## config.mk

```make
export PLATFORM = ihp-sg13g2
export DESIGN_NAME = seq_detector_param
export DESIGN_NICKNAME = d
export VERILOG_FILES = /design/src/rtl/seq_det_pkg.sv /design/src/rtl/seq_det_sat_cnt.sv /design/src/rtl/seq_detector_param.sv
export SDC_FILE = /design/constraint.sdc
export NUM_CORES = 1
export LEC_CHECK = 0
export ABC_CLOCK_PERIOD_IN_PS = 1400
export BUFFER_PORTS_ARGS = -buffer_cell sg13g2_buf_2
export CAP_MARGIN = 40
export CORE_MARGIN = 24
export CORE_UTILIZATION = 26
export CTS_BUF_LIST = sg13g2_buf_4
export DETAILED_ROUTE_END_ITERATION = 12
export GPL_TIMING_DRIVEN = 0
export PLACE_DENSITY = 0.48
export SYNTH_ARGS = -nofsm -noshare
export SYNTH_HDL_FRONTEND = slang
export SYNTH_HIERARCHICAL = 1
export SYNTH_SLANG_ARGS = --single-unit
```

## constraint.sdc

```tcl
create_clock -name clk -period 1.4 [get_ports clk]
set_input_delay 0.07 -clock clk [delete_from_list [all_inputs] [get_ports clk]]
set_output_delay 0.07 -clock clk [all_outputs]
set_load 0.005 [all_outputs]
```

## src/rtl/seq_det_pkg.sv

```systemverilog
// Shared defaults, mode encoding and sizing helper for the serial pattern detector.
// Used by seq_detector_param (optional SEQ_DET_PROG_EN build).
package seq_det_pkg;

  localparam int         DEF_PAT_W   = 4;
  localparam logic [3:0] DEF_PATTERN = 4'b1011;
  localparam int         DEF_CNT_W   = 8;

  typedef enum logic {
    SEQ_NONOVL = 1'b0,
    SEQ_OVL    = 1'b1
  } seq_mode_e;

  // Fill must be able to hold the value PAT_W itself, hence the +1.
  function automatic int fill_width(input int pat_w);
    return $clog2(pat_w + 1);
  endfunction

endpackage

```

## src/rtl/seq_det_sat_cnt.sv

```systemverilog
// Generic saturating up-counter with synchronous clear; a clear and an increment
// on the same edge yield a count of one.
module seq_det_sat_cnt #(
  parameter int WIDTH = 8
) (
  input  logic             clk,
  input  logic             rst,
  input  logic             clr,
  input  logic             inc,
  output logic [WIDTH-1:0] count
);

  localparam logic [WIDTH-1:0] MAX = '1;

  // NOTE: registered state uses non-blocking assignments only, so every flop
  // samples the pre-edge values regardless of block ordering.
  always_ff @(posedge clk) begin
    if (rst) begin
      count <= '0;
    end else if (clr) begin
      count <= inc ? WIDTH'(1) : '0;
    end else if (inc && (count != MAX)) begin
      count <= count + WIDTH'(1);
    end
  end

endmodule

```

## src/rtl/seq_detector_param.sv

```systemverilog
// Parametrised valid-qualified serial pattern detector with saturating match count.
// Define SEQ_DET_PROG_EN to add a run-time loadable pattern (pat_load/pat_value).
module seq_detector_param
  import seq_det_pkg::*;
#(
  parameter int               PAT_W   = DEF_PAT_W,
  parameter logic [PAT_W-1:0] PATTERN = PAT_W'(DEF_PATTERN),
  parameter int               OVERLAP = 0,
  parameter int               CNT_W   = DEF_CNT_W
) (
  input  logic             clk,
  input  logic             rst,
  input  logic             valid,
  input  logic             data_in,
  input  logic             cnt_clr,
`ifdef SEQ_DET_PROG_EN
  input  logic             pat_load,
  input  logic [PAT_W-1:0] pat_value,
`endif
  output logic             pat_dec,
  output logic [CNT_W-1:0] match_cnt
);

  localparam int                FILL_W    = fill_width(PAT_W);
  localparam logic [FILL_W-1:0] FILL_MAX  = FILL_W'(PAT_W);
  localparam logic [FILL_W-1:0] FILL_LAST = FILL_W'(PAT_W - 1);
  localparam seq_mode_e         MODE      = (OVERLAP != 0) ? SEQ_OVL : SEQ_NONOVL;

  logic [PAT_W-1:0]  hist;
  logic [PAT_W-1:0]  shifted;
  logic [PAT_W-1:0]  pat_act;
  logic [FILL_W-1:0] fill;
  logic              load;
  logic              hit;

`ifdef SEQ_DET_PROG_EN
  logic [PAT_W-1:0] pat_reg;

  always_ff @(posedge clk) begin
    if (rst) begin
      pat_reg <= PATTERN;
    end else if (pat_load) begin
      pat_reg <= pat_value;
    end
  end

  assign load    = pat_load;
  assign pat_act = pat_reg;
`else
  assign load    = 1'b0;
  assign pat_act = PATTERN;
`endif

  // NOTE: every combinational output gets an unconditional assignment, so no
  // latch can be inferred.
  always_comb begin
    shifted = {hist[PAT_W-2:0], data_in};
    hit     = valid && !load && (shifted == pat_act) && (fill >= FILL_LAST);
  end

  // NOTE: reset is synchronous and takes priority over load, valid and clear.
  always_ff @(posedge clk) begin
    if (rst) begin
      hist    <= '0;
      fill    <= '0;
      pat_dec <= 1'b0;
    end else begin
      pat_dec <= hit;
      if (load) begin
        hist <= '0;
        fill <= '0;
      end else if (valid) begin
        hist <= shifted;
        // A non-overlapping hit consumes its bits; overlap keeps fill saturated.
        if (hit && (MODE == SEQ_NONOVL)) begin
          fill <= '0;
        end else if (fill != FILL_MAX) begin
          fill <= fill + FILL_W'(1);
        end
      end
    end
  end

  seq_det_sat_cnt #(
    .WIDTH(CNT_W)
  ) u_match_cnt (
    .clk  (clk),
    .rst  (rst),
    .clr  (cnt_clr),
    .inc  (hit),
    .count(match_cnt)
  );

endmodule

```

==> results of run 1 <==
-- worst register-to-register path, delay by kind of cell, from the launching register on --
| family | cells | stage delay, ns |
|---|---|---|
| mux | 1 | 0.15 |
| flops | 1 | 0.19 |
| buf+inv | 1 | 0.09 |
| simple gates | 5 | 0.68 |
-- timing repair --
| action | CTS | global route |
|---|---|---|
| setup buffers | 0 | 2 |
| hold endpoints to repair | 0 | 0 |
| gates resized for setup | 1 | 0 |
| pin swaps | 0 | 1 |
| setup endpoints to repair | 1 | 1 |
-- area by class of cell --
class / instances / area share [%]
flip-flops and latches: 15 / 41.7
multi-input cells: 63 / 35.4
repair buffers: 17 / 8.33
tie cells: 15 / 6.17
clock buffers: 5 / 4.12
plain buffers: 3 / 3.09
inverters: 3 / 0.926
clock inverters: 1 / 0.309
-- worst paths after layout --
check / endpoint / slack [ns] / cells after the start
min: hist[0] / 0.07 / 3
max: u_match_cnt/count[6] / 0.18 / 7
max reg2reg: u_match_cnt/count[6] / 0.18 / 7
min reg2reg: hist[2] / 0.31 / 2
-- cell families after synthesis --
kind of cell / after synthesis / share of synthesized area (%)
xor+xnor: 1 / 1.01
other cells: 2 / 1.01
mux: 1 / 1.26
flops: 15 / 51.0
simple gates: 41 / 27.8
compound gates: 20 / 13.0
buf+inv: 6 / 4.91
-- metal layers --
layer / share of wire (%) / GRT usage, % / wire, um
Metal2: 59 / 6.46 / 1450
Metal3: 39 / 3.58 / 958
Metal4: 1.5 / 0 / 36
Metal5: 0 / 0 / 0
-- state kept, by name (all words and copies together) (netlist names) --
name               count
fill                   3
u_match_cnt/count      8
hist                   3
pat_dec                1
-- Yosys cell counts, types with 2 or more instances --
library cell,instances,area share (%)
a21oi_1,15,9.4
dfrbpq_1,15,51
nor3_1,6,3.8
nand2_1,5,2.5
nand3_1,5,3.1
nand4_1,4,3.0
nor2b_1,4,2.5
and4_1,3,3.0
inv_1,3,1.1
nand2b_1,3,1.9
nor2_1,3,1.5
o21ai_1,3,1.9
and2_1,2,1.3
buf_8,2,3.3
tiehi,2,1.0
-- metrics by stage --
step	hold WS (ns)	area [sq um]	total power, mW	setup TNS (ns)
2_1_floorplan	0.123	1530	0.623	0
3_3_place_gp	0.257	1650	0.634	0
3_5_place_dp	0.262	1670	0.637	-0.106
4_1_cts	0.0628	1750	0.877	0
5_1_grt	0.0668	1760	0.900	0
6_report	0.0702	1760	0.866	0
-- power breakdown --
| group | total, mW | internal, mW | switching [mW] |
|---|---|---|---|
| Clock | 0.235 | 0.133 | 0.102 |
| Combinational | 0.0360 | 0.0158 | 0.0202 |
| Sequential | 0.595 | 0.590 | 0.00516 |
-- cells in the final DEF, fill, tap and decap left out, types with 5 or more instances in the layout --
cell type / netlist / routed
nand2_1: 5 / 5
nor3_1: 6 / 6
tiehi: 2 / 15
dfrbpq_1: 15 / 15
buf_2: 0 / 13
buf_4: 0 / 5
a21oi_1: 15 / 15
buf_1: 1 / 5
nand3_1: 5 / 5
==> metrics.txt, run 1 <==
number of synthesized register bits 15; clock buffer depth 2; Max-Slew Margin vs Limit 92.6%; Clk pin slew, worst setup/hold paths 0.04 ns; max frequency 821 MHz; initial cell density of the core 27.0%; distinct cell type count after synthesis 26; # IOs 14; GPL Wtd Cong 0.456; post-layout util 33.0%; Req. time, crit path 1.47 ns; worst vdd ir 3.67 mV; Final setup viols 0; initial antenna violation count 0; GRT Util Overall 2.43%; fin crit share 87.1%; Detailed Route WL 2440 um; RSZ-0062 raised after global routing false; sequential area share after synthesis 51.0%; max-slew violation count 0; critical path's slowest cell nand4_1; fin nets 128; Non-Filler Instances 122; residual DRC count 0; remaining antenna violation count after routing 0; pin count of the biggest net entering global routing 9; max-fanout violation count 0; Die Ht 122 um; Worst Setup SP hist[2]; critical path class flop to flop; Mapped Cells 86; die area 0.0150 sq mm; area grow syn2layout 22.4%; antenna cells 0; PortBufs 13; Tap Count 0; Worst-Skew Late Latency 0.18 ns; final hold violations 0; CTS tree built; site row count 19; 1st-iter DRT viols 44; Buf/Inv on CP 1; final worst path period need 1.22 ns; vias per cell 5.43; Synth Flop Type dfrbpq_1; vias in the first global route 638; Clock Sink Count 15; share of layout cells above drive strength 1 20.5%; Post-DP HPWL 1890 um; Post-Synthesis Cell Area 0.00144 sq mm; hold buffers post-CTS 0; routed vias 662; Register Area 735 sq um; Worst setup SP type flop; H-tree levels 2; crit path capture type flop; CP delay by family, top simple AND/OR/NAND/NOR gates; P per Cell Area 491 mW/mm^2; CP max stage delay 0.20 ns; r2r startpoint hist[2]; min-delay src data_in; gr ovfl total 0; filler instances 372; Slew @ Worst Pin 0.185 ns; final worst setup slack 0.181 ns; Hold Crit Class input port to flop; worst-path cell chain nor2b_2 -> nand4_1 -> nor2_2 -> and4_1 -> buf_8 -> nand3_1 -> mux2_1; CP Data Arrival Time 1.29 ns; outcome complete, no violations; crit-path max FO 6; routed len/inst 20.0 um; max cap viols 0; syn avg cell area 16.8 sq um; CTS Root Buffer Type buf_4; DP Worst Slack -0.0611 ns; dpl cells 114; Ys Warns 4; DIE WIDTH 122 um; core box area 0.00534 sq mm; total leakage power 227 nW; clk_skew 0.00342 ns; area of the multi-input gates 624 sq um; CTS buffer count 5; first-pass GRT wire length 3880 um; total iterations of the first detailed-routing run 3
Power figures use the tool's default switching activity.
==> run 2: changes to the inputs <==
--- a/config.mk
+++ b/config.mk
@@ -5,6 +5,7 @@
 export SDC_FILE = /design/constraint.sdc
 export NUM_CORES = 1
 export LEC_CHECK = 0
+export ABC_AREA = 1
 export ABC_CLOCK_PERIOD_IN_PS = 1400
 export BUFFER_PORTS_ARGS = -buffer_cell sg13g2_buf_2
 export CAP_MARGIN = 40
==> metrics.txt, run 2 <==
filler instances 342; Clock Sink Count 15; worst-path cell chain nand3_1 -> nor3_2 -> nand4_1 -> nand2_2 -> nand2_2 -> nand2_2 -> nor2b_2; post-route setup TNS 0 ns; crit path capture type flop; GRT Util Overall 2.35%; crit-path max FO 7; CTS buffer count 5; top cells by area, synth dfrbpq_1, nand2_1, a21oi_1; number of synthesized register bits 15; distinct cell type count after synthesis 17; Final setup viols 0; Fin Hold WS 0.0447 ns; critical path's slowest cell dfrbpq_1; routed vias 657; post-cts resize count 0; fin crit share 88.9%; part of the power in registers 67.7%; vias per cell 4.94; clk_skew 0.00380 ns; P per Cell Area 518 mW/mm^2; Clk pin slew, worst setup/hold paths 0.04 ns; area of the multi-input gates 577 sq um; worst vdd ir 2.36 mV; NetSw 0.142 mW; most frequent cells in the layout inv_1, nand2_1, dfrbpq_1, tiehi, buf_2; Req. time, crit path 1.46 ns; Post-Synthesis Cell Area 0.00142 sq mm; area leader, netlist dfrbpq_1; gr ovfl total 0; top flop regs u_match_cnt/count: 8 flops, fill: 3 flops, hist: 3 flops; site row count 18; final hold violations 0; residual DRC count 0; combinational power share 5.4%; Worst setup SP type flop; CTS Root Buffer Type buf_4; max cap viols 0; initial cell density of the core 28.3%; antenna cells 0; RSZ-0062 raised after global routing false; core box area 0.00503 sq mm; routed len/inst 17.6 um; CTS tree built; Top reg by flops u_match_cnt/count; sequential area share after synthesis 51.6%; most common cell after layout, fill and taps aside inv_1; syn avg cell area 14.2 sq um; outcome complete, no violations; top post-synthesis cells by count inv_1, nand2_1, dfrbpq_1, a21oi_1; final worst path period need 1.24 ns; Ys Warns 4; Hold Crit Class input port to flop; GPL Wtd Cong 0.459; Worst-Skew Late Latency 0.18 ns; Detailed Route WL 2350 um; H-tree levels 2; PortBufs 13; # IOs 14; Clk pwr share 26.9%; vias in the first global route 642; die area 0.0149 sq mm; Mapped Cells 100; area grow syn2layout 20.9%; count leader, synth inv_1; total leakage power 210 nW; P_int 0.749 mW; share of layout cells above drive strength 1 20.3%; first-pass GRT wire length 3560 um; max-fanout violation count 0; CP delay by family, top simple AND/OR/NAND/NOR gates; Register Area 735 sq um; total iterations of the first detailed-routing run 4; hold buffers post-CTS 0; Yosys top cell area share 51.6%; initial antenna violation count 0; fin nets 139; max-slew violation count 0; Die Ht 122 um; clock buffer depth 2; 1st-iter DRT viols 41; CP most frequent cell nand2_2; max reg flops 8; pin count of the biggest net entering global routing 9; CP max stage delay 0.24 ns; CP Data Arrival Time 1.31 ns; DIE WIDTH 122 um; max frequency 803 MHz; Buf/Inv on CP 0; Max-Slew Margin vs Limit 92.1%; Switching Fraction 16.0%; critical path class flop to flop; Tap Count 0; Post-DP HPWL 1820 um; remaining antenna violation count after routing 0; Slew @ Worst Pin 0.197 ns; Synth Flop Type dfrbpq_1
## run 2: changes by cell type after synthesis, moves of 3 or more
cell	before	now
inv_1	3	18
a21oi_1	15	11
nand2_2	0	5
o21ai_1	3	7
nor2_1	3	8
nand4_1	4	1
nand3_1	5	8
and4_1	3	0
nor2b_1	4	0
nand2_1	5	16
nor3_1	6	1
## run 2: stage by stage
stage | worst slack [ns] | area [sq um] | util [%] | instances | power [mW]
floorplan | 0.354 | 1520 | - | 113 | 0.640
global placement | 0.165 | 1640 | 32.5 | 126 | 0.657
detailed placement | 0.152 | 1640 | 32.5 | 126 | 0.658
CTS | 0.129 | 1710 | 34.1 | 132 | 0.901
global route | 0.0158 | 1720 | 34.2 | 133 | 0.930
finish | 0.155 | 1720 | 34.2 | 133 | 0.891
## run 2: logic make-up after synthesis
| group | count (synthesis) | share of synthesized area [%] |
|---|---|---|
| compound gates | 18 | 11.5 |
| simple gates | 46 | 28.0 |
| flops | 15 | 51.6 |
| buf+inv | 18 | 6.88 |
| xor+xnor | 1 | 1.02 |
| other cells | 2 | 1.02 |
## run 2: timing repair
action,in CTS,in global routing
endpoints found under the setup margin,0,5
setup buffers,0,1
hold endpoints to repair,0,0
## run 2: final cells by class
type	count	share of cell area, %
Tie cell	15	6.32
Inverter	18	5.69
Clock buffer	5	4.21
Sequential cell	15	42.7
Timing Repair Buffer	14	7.27
Multi-Input combinational cell	65	33.5
Clock inverter	1	0.316
## run 2: per-layer routing
| layer | GRT usage, % | wire, um | part of all wire [%] |
|---|---|---|---|
| Metal5 | 0 | 0 | 0 |
| Metal4 | 0 | 9 | 0.38 |
| Metal2 | 5.40 | 1250 | 53 |
| Metal3 | 4.13 | 1090 | 46 |
## run 2: path summary, 6_finish.rpt
kind                            slack, ns                  from  cells after the start                   end
worst min-delay path                 0.04                   rst                      2  u_match_cnt/count[0]
worst max-delay path                 0.16  u_match_cnt/count[0]                      7  u_match_cnt/count[2]
worst min register to register       0.32  u_match_cnt/count[4]                      2  u_match_cnt/count[4]
worst max register to register       0.16  u_match_cnt/count[0]                      7  u_match_cnt/count[2]
## run 2: power by group through the flow
stage / Sequential [mW] / Clock [mW] / Combinational, mW
floorplan: 0.608 / 0 / 0.0323
global placement: 0.609 / 0 / 0.0478
detailed placement: 0.610 / 0 / 0.0481
CTS: 0.603 / 0.249 / 0.0484
global route: 0.604 / 0.270 / 0.0552
finish: 0.604 / 0.240 / 0.0481
==> run 3: changes to the inputs <==
--- a/config.mk
+++ b/config.mk
@@ -7,15 +7,16 @@
 export LEC_CHECK = 0
 export ABC_AREA = 1
 export ABC_CLOCK_PERIOD_IN_PS = 1400
-export BUFFER_PORTS_ARGS = -buffer_cell sg13g2_buf_2
 export CAP_MARGIN = 40
 export CORE_MARGIN = 24
 export CORE_UTILIZATION = 26
 export CTS_BUF_LIST = sg13g2_buf_4
 export DETAILED_ROUTE_END_ITERATION = 12
+export DONT_BUFFER_PORTS = 1
 export GPL_TIMING_DRIVEN = 0
-export PLACE_DENSITY = 0.48
+export PLACE_DENSITY = 0.45
 export SYNTH_ARGS = -nofsm -noshare
 export SYNTH_HDL_FRONTEND = slang
 export SYNTH_HIERARCHICAL = 1
 export SYNTH_SLANG_ARGS = --single-unit
+export TNS_END_PERCENT = 50
==> metrics.txt, run 3 (same netlist as run 2, synthesis figures left out) <==
fin crit share 87.4%; gr ovfl total 0; max-fanout violation count 0; Clock Sink Count 15; max cap viols 0; Hold Path Depth 2; max frequency 817 MHz; max reg flops 8; Switching Fraction 15.7%; DIE WIDTH 122 um; Die Ht 122 um; RSZ-0062 raised after global routing false; CP most frequent cell nand2_2; CTS buffer count 5; hold path endpoint hist[0]; final worst path period need 1.22 ns; H-tree levels 2; routed vias 623; critical path class flop to flop; Hold Crit Class input port to flop; core box area 0.00503 sq mm; Slew @ Worst Pin 0.202 ns; clk_skew 0.00383 ns; Worst setup SP type flop; Non-Filler Instances 122; area grow syn2layout 15.4%; crit path capture type flop; initial antenna violation count 0; total iterations of the first detailed-routing run 3; P per Cell Area 539 mW/mm^2; residual DRC count 0; CTS tree built; total leakage power 213 nW; P_int 0.747 mW; PortBufs 0; 1st-iter DRT viols 12; CP delay by family, top simple AND/OR/NAND/NOR gates; worst-path cell chain nand3_1 -> buf_4 -> nor3_2 -> nand4_1 -> nand2_2 -> nand2_2 -> nand2_2 -> nor2b_2; RR Endpoint u_match_cnt/count[2]; Clk pin slew, worst setup/hold paths 0.04 ns; critical path's slowest cell dfrbpq_1; vias in the first global route 651; vias per cell 5.11; part of the power in registers 68.2%; GRT Util Overall 2.54%; fin nets 128; CP Data Arrival Time 1.29 ns; min-delay src data_in; NetSw 0.139 mW; CP max stage delay 0.25 ns; Final setup viols 0; Detailed Route WL 2380 um; worst vdd ir 5.16 mV; most frequent cells in the layout inv_1, nand2_1, dfrbpq_1, tiehi, a21oi_1; Buf/Inv on CP 1; site row count 18; Clk pwr share 27.1%; share of layout cells above drive strength 1 12.3%; crit-path max FO 7; CTS Root Buffer Type buf_4; Worst-Skew Late Latency 0.18 ns; Tap Count 0; post-route setup TNS 0 ns; final hold violations 0; Top reg by flops u_match_cnt/count; dpl cells 113; outcome complete, no violations; antenna cells 0; combinational power share 4.7%; top flop regs u_match_cnt/count: 8 flops, fill: 3 flops, hist: 3 flops; Req. time, crit path 1.47 ns; GPL Wtd Cong 0.475; first-pass GRT wire length 3840 um; clock buffer depth 2; routed len/inst 19.5 um; r2r startpoint u_match_cnt/count[0]; Post-DP HPWL 1820 um; pin count of the biggest net entering global routing 9; remaining antenna violation count after routing 0; die area 0.0149 sq mm; post-cts resize count 0; # IOs 14; Reg2Reg Depth 8; most common cell after layout, fill and taps aside inv_1; r2r setup slk 0.18 ns; max-slew violation count 0; Max-Slew Margin vs Limit 91.9%; initial cell density of the core 28.3%
run 3: cell count changes in the layout (fill, tap and decap cells not counted), sizes merged:
| cell | change |
|---|---|
| dlygate4sd3 | +2 |
| buf | -13 |
run 3: power groups by stage:
stage | Sequential (mW) | Clock (mW) | Combinational [mW]
after floorplan | 0.608 | 0 | 0.0323
after global placement | 0.611 | 0 | 0.0369
after detailed placement | 0.611 | 0 | 0.0369
after CTS | 0.605 | 0.252 | 0.0413
after global routing | 0.606 | 0.269 | 0.0485
final | 0.604 | 0.240 | 0.0417
run 3: worst max path at each step:
stage / slack (ns) / startpoint / cells past startpoint / endpoint
CTS: 0.11 / u_match_cnt/count[0] / 7 / u_match_cnt/count[2]
detailed placement: 0.12 / u_match_cnt/count[0] / 7 / u_match_cnt/count[2]
global placement: 0.11 / u_match_cnt/count[0] / 7 / u_match_cnt/count[2]
floorplan: 0.35 / u_match_cnt/count[0] / 7 / u_match_cnt/count[2]
finish: 0.18 / u_match_cnt/count[0] / 8 / u_match_cnt/count[2]
global route: 0.05 / u_match_cnt/count[0] / 8 / u_match_cnt/count[2]
run 3: per-stage QoR:
step,hold WS (ns),instance area (sq um),setup WS (ns),total power [mW],utilization [%]
after floorplan,0.123,1520,0.354,0.640,-
after global placement,0.129,1520,0.113,0.648,30.2
after detailed placement,0.129,1520,0.120,0.648,30.2
after CTS,0.00495,1630,0.108,0.898,32.4
after global routing,0.0174,1640,0.0454,0.924,32.7
final,0.0101,1640,0.176,0.886,32.7
run 3: cell type report:
type                    count  area [sq um]
flip-flops and latches     15           735
fillers                   351          3390
clock inverters             1          5.44
inverters                  18          98.0
repair buffers              3          47.2
clock buffers               5          72.6
multi-input cells          65           577
tie cells                  15           109
run 3: worst reg2reg max path, stage by stage (launching register included):
cell	delay, ns
dfrbpq_1	0.25
nand3_1	0.11
buf_4	0.10
nor3_2	0.12
nand4_1	0.14
nand2_2	0.11
nand2_2	0.14
nand2_2	0.05
nor2b_2	0.09
run 3: repair_timing:
action,4_1_cts,5_1_grt
hold buffers,2,0
endpoints found under the setup margin,0,4
endpoints found under the hold margin,5,0
setup buffers,0,1
run 3: routing by layer:
metal	global-route usage, %	routed length (um)
Metal2	5.66	1250
Metal4	0	16
Metal5	0	0
Metal3	4.62	1110
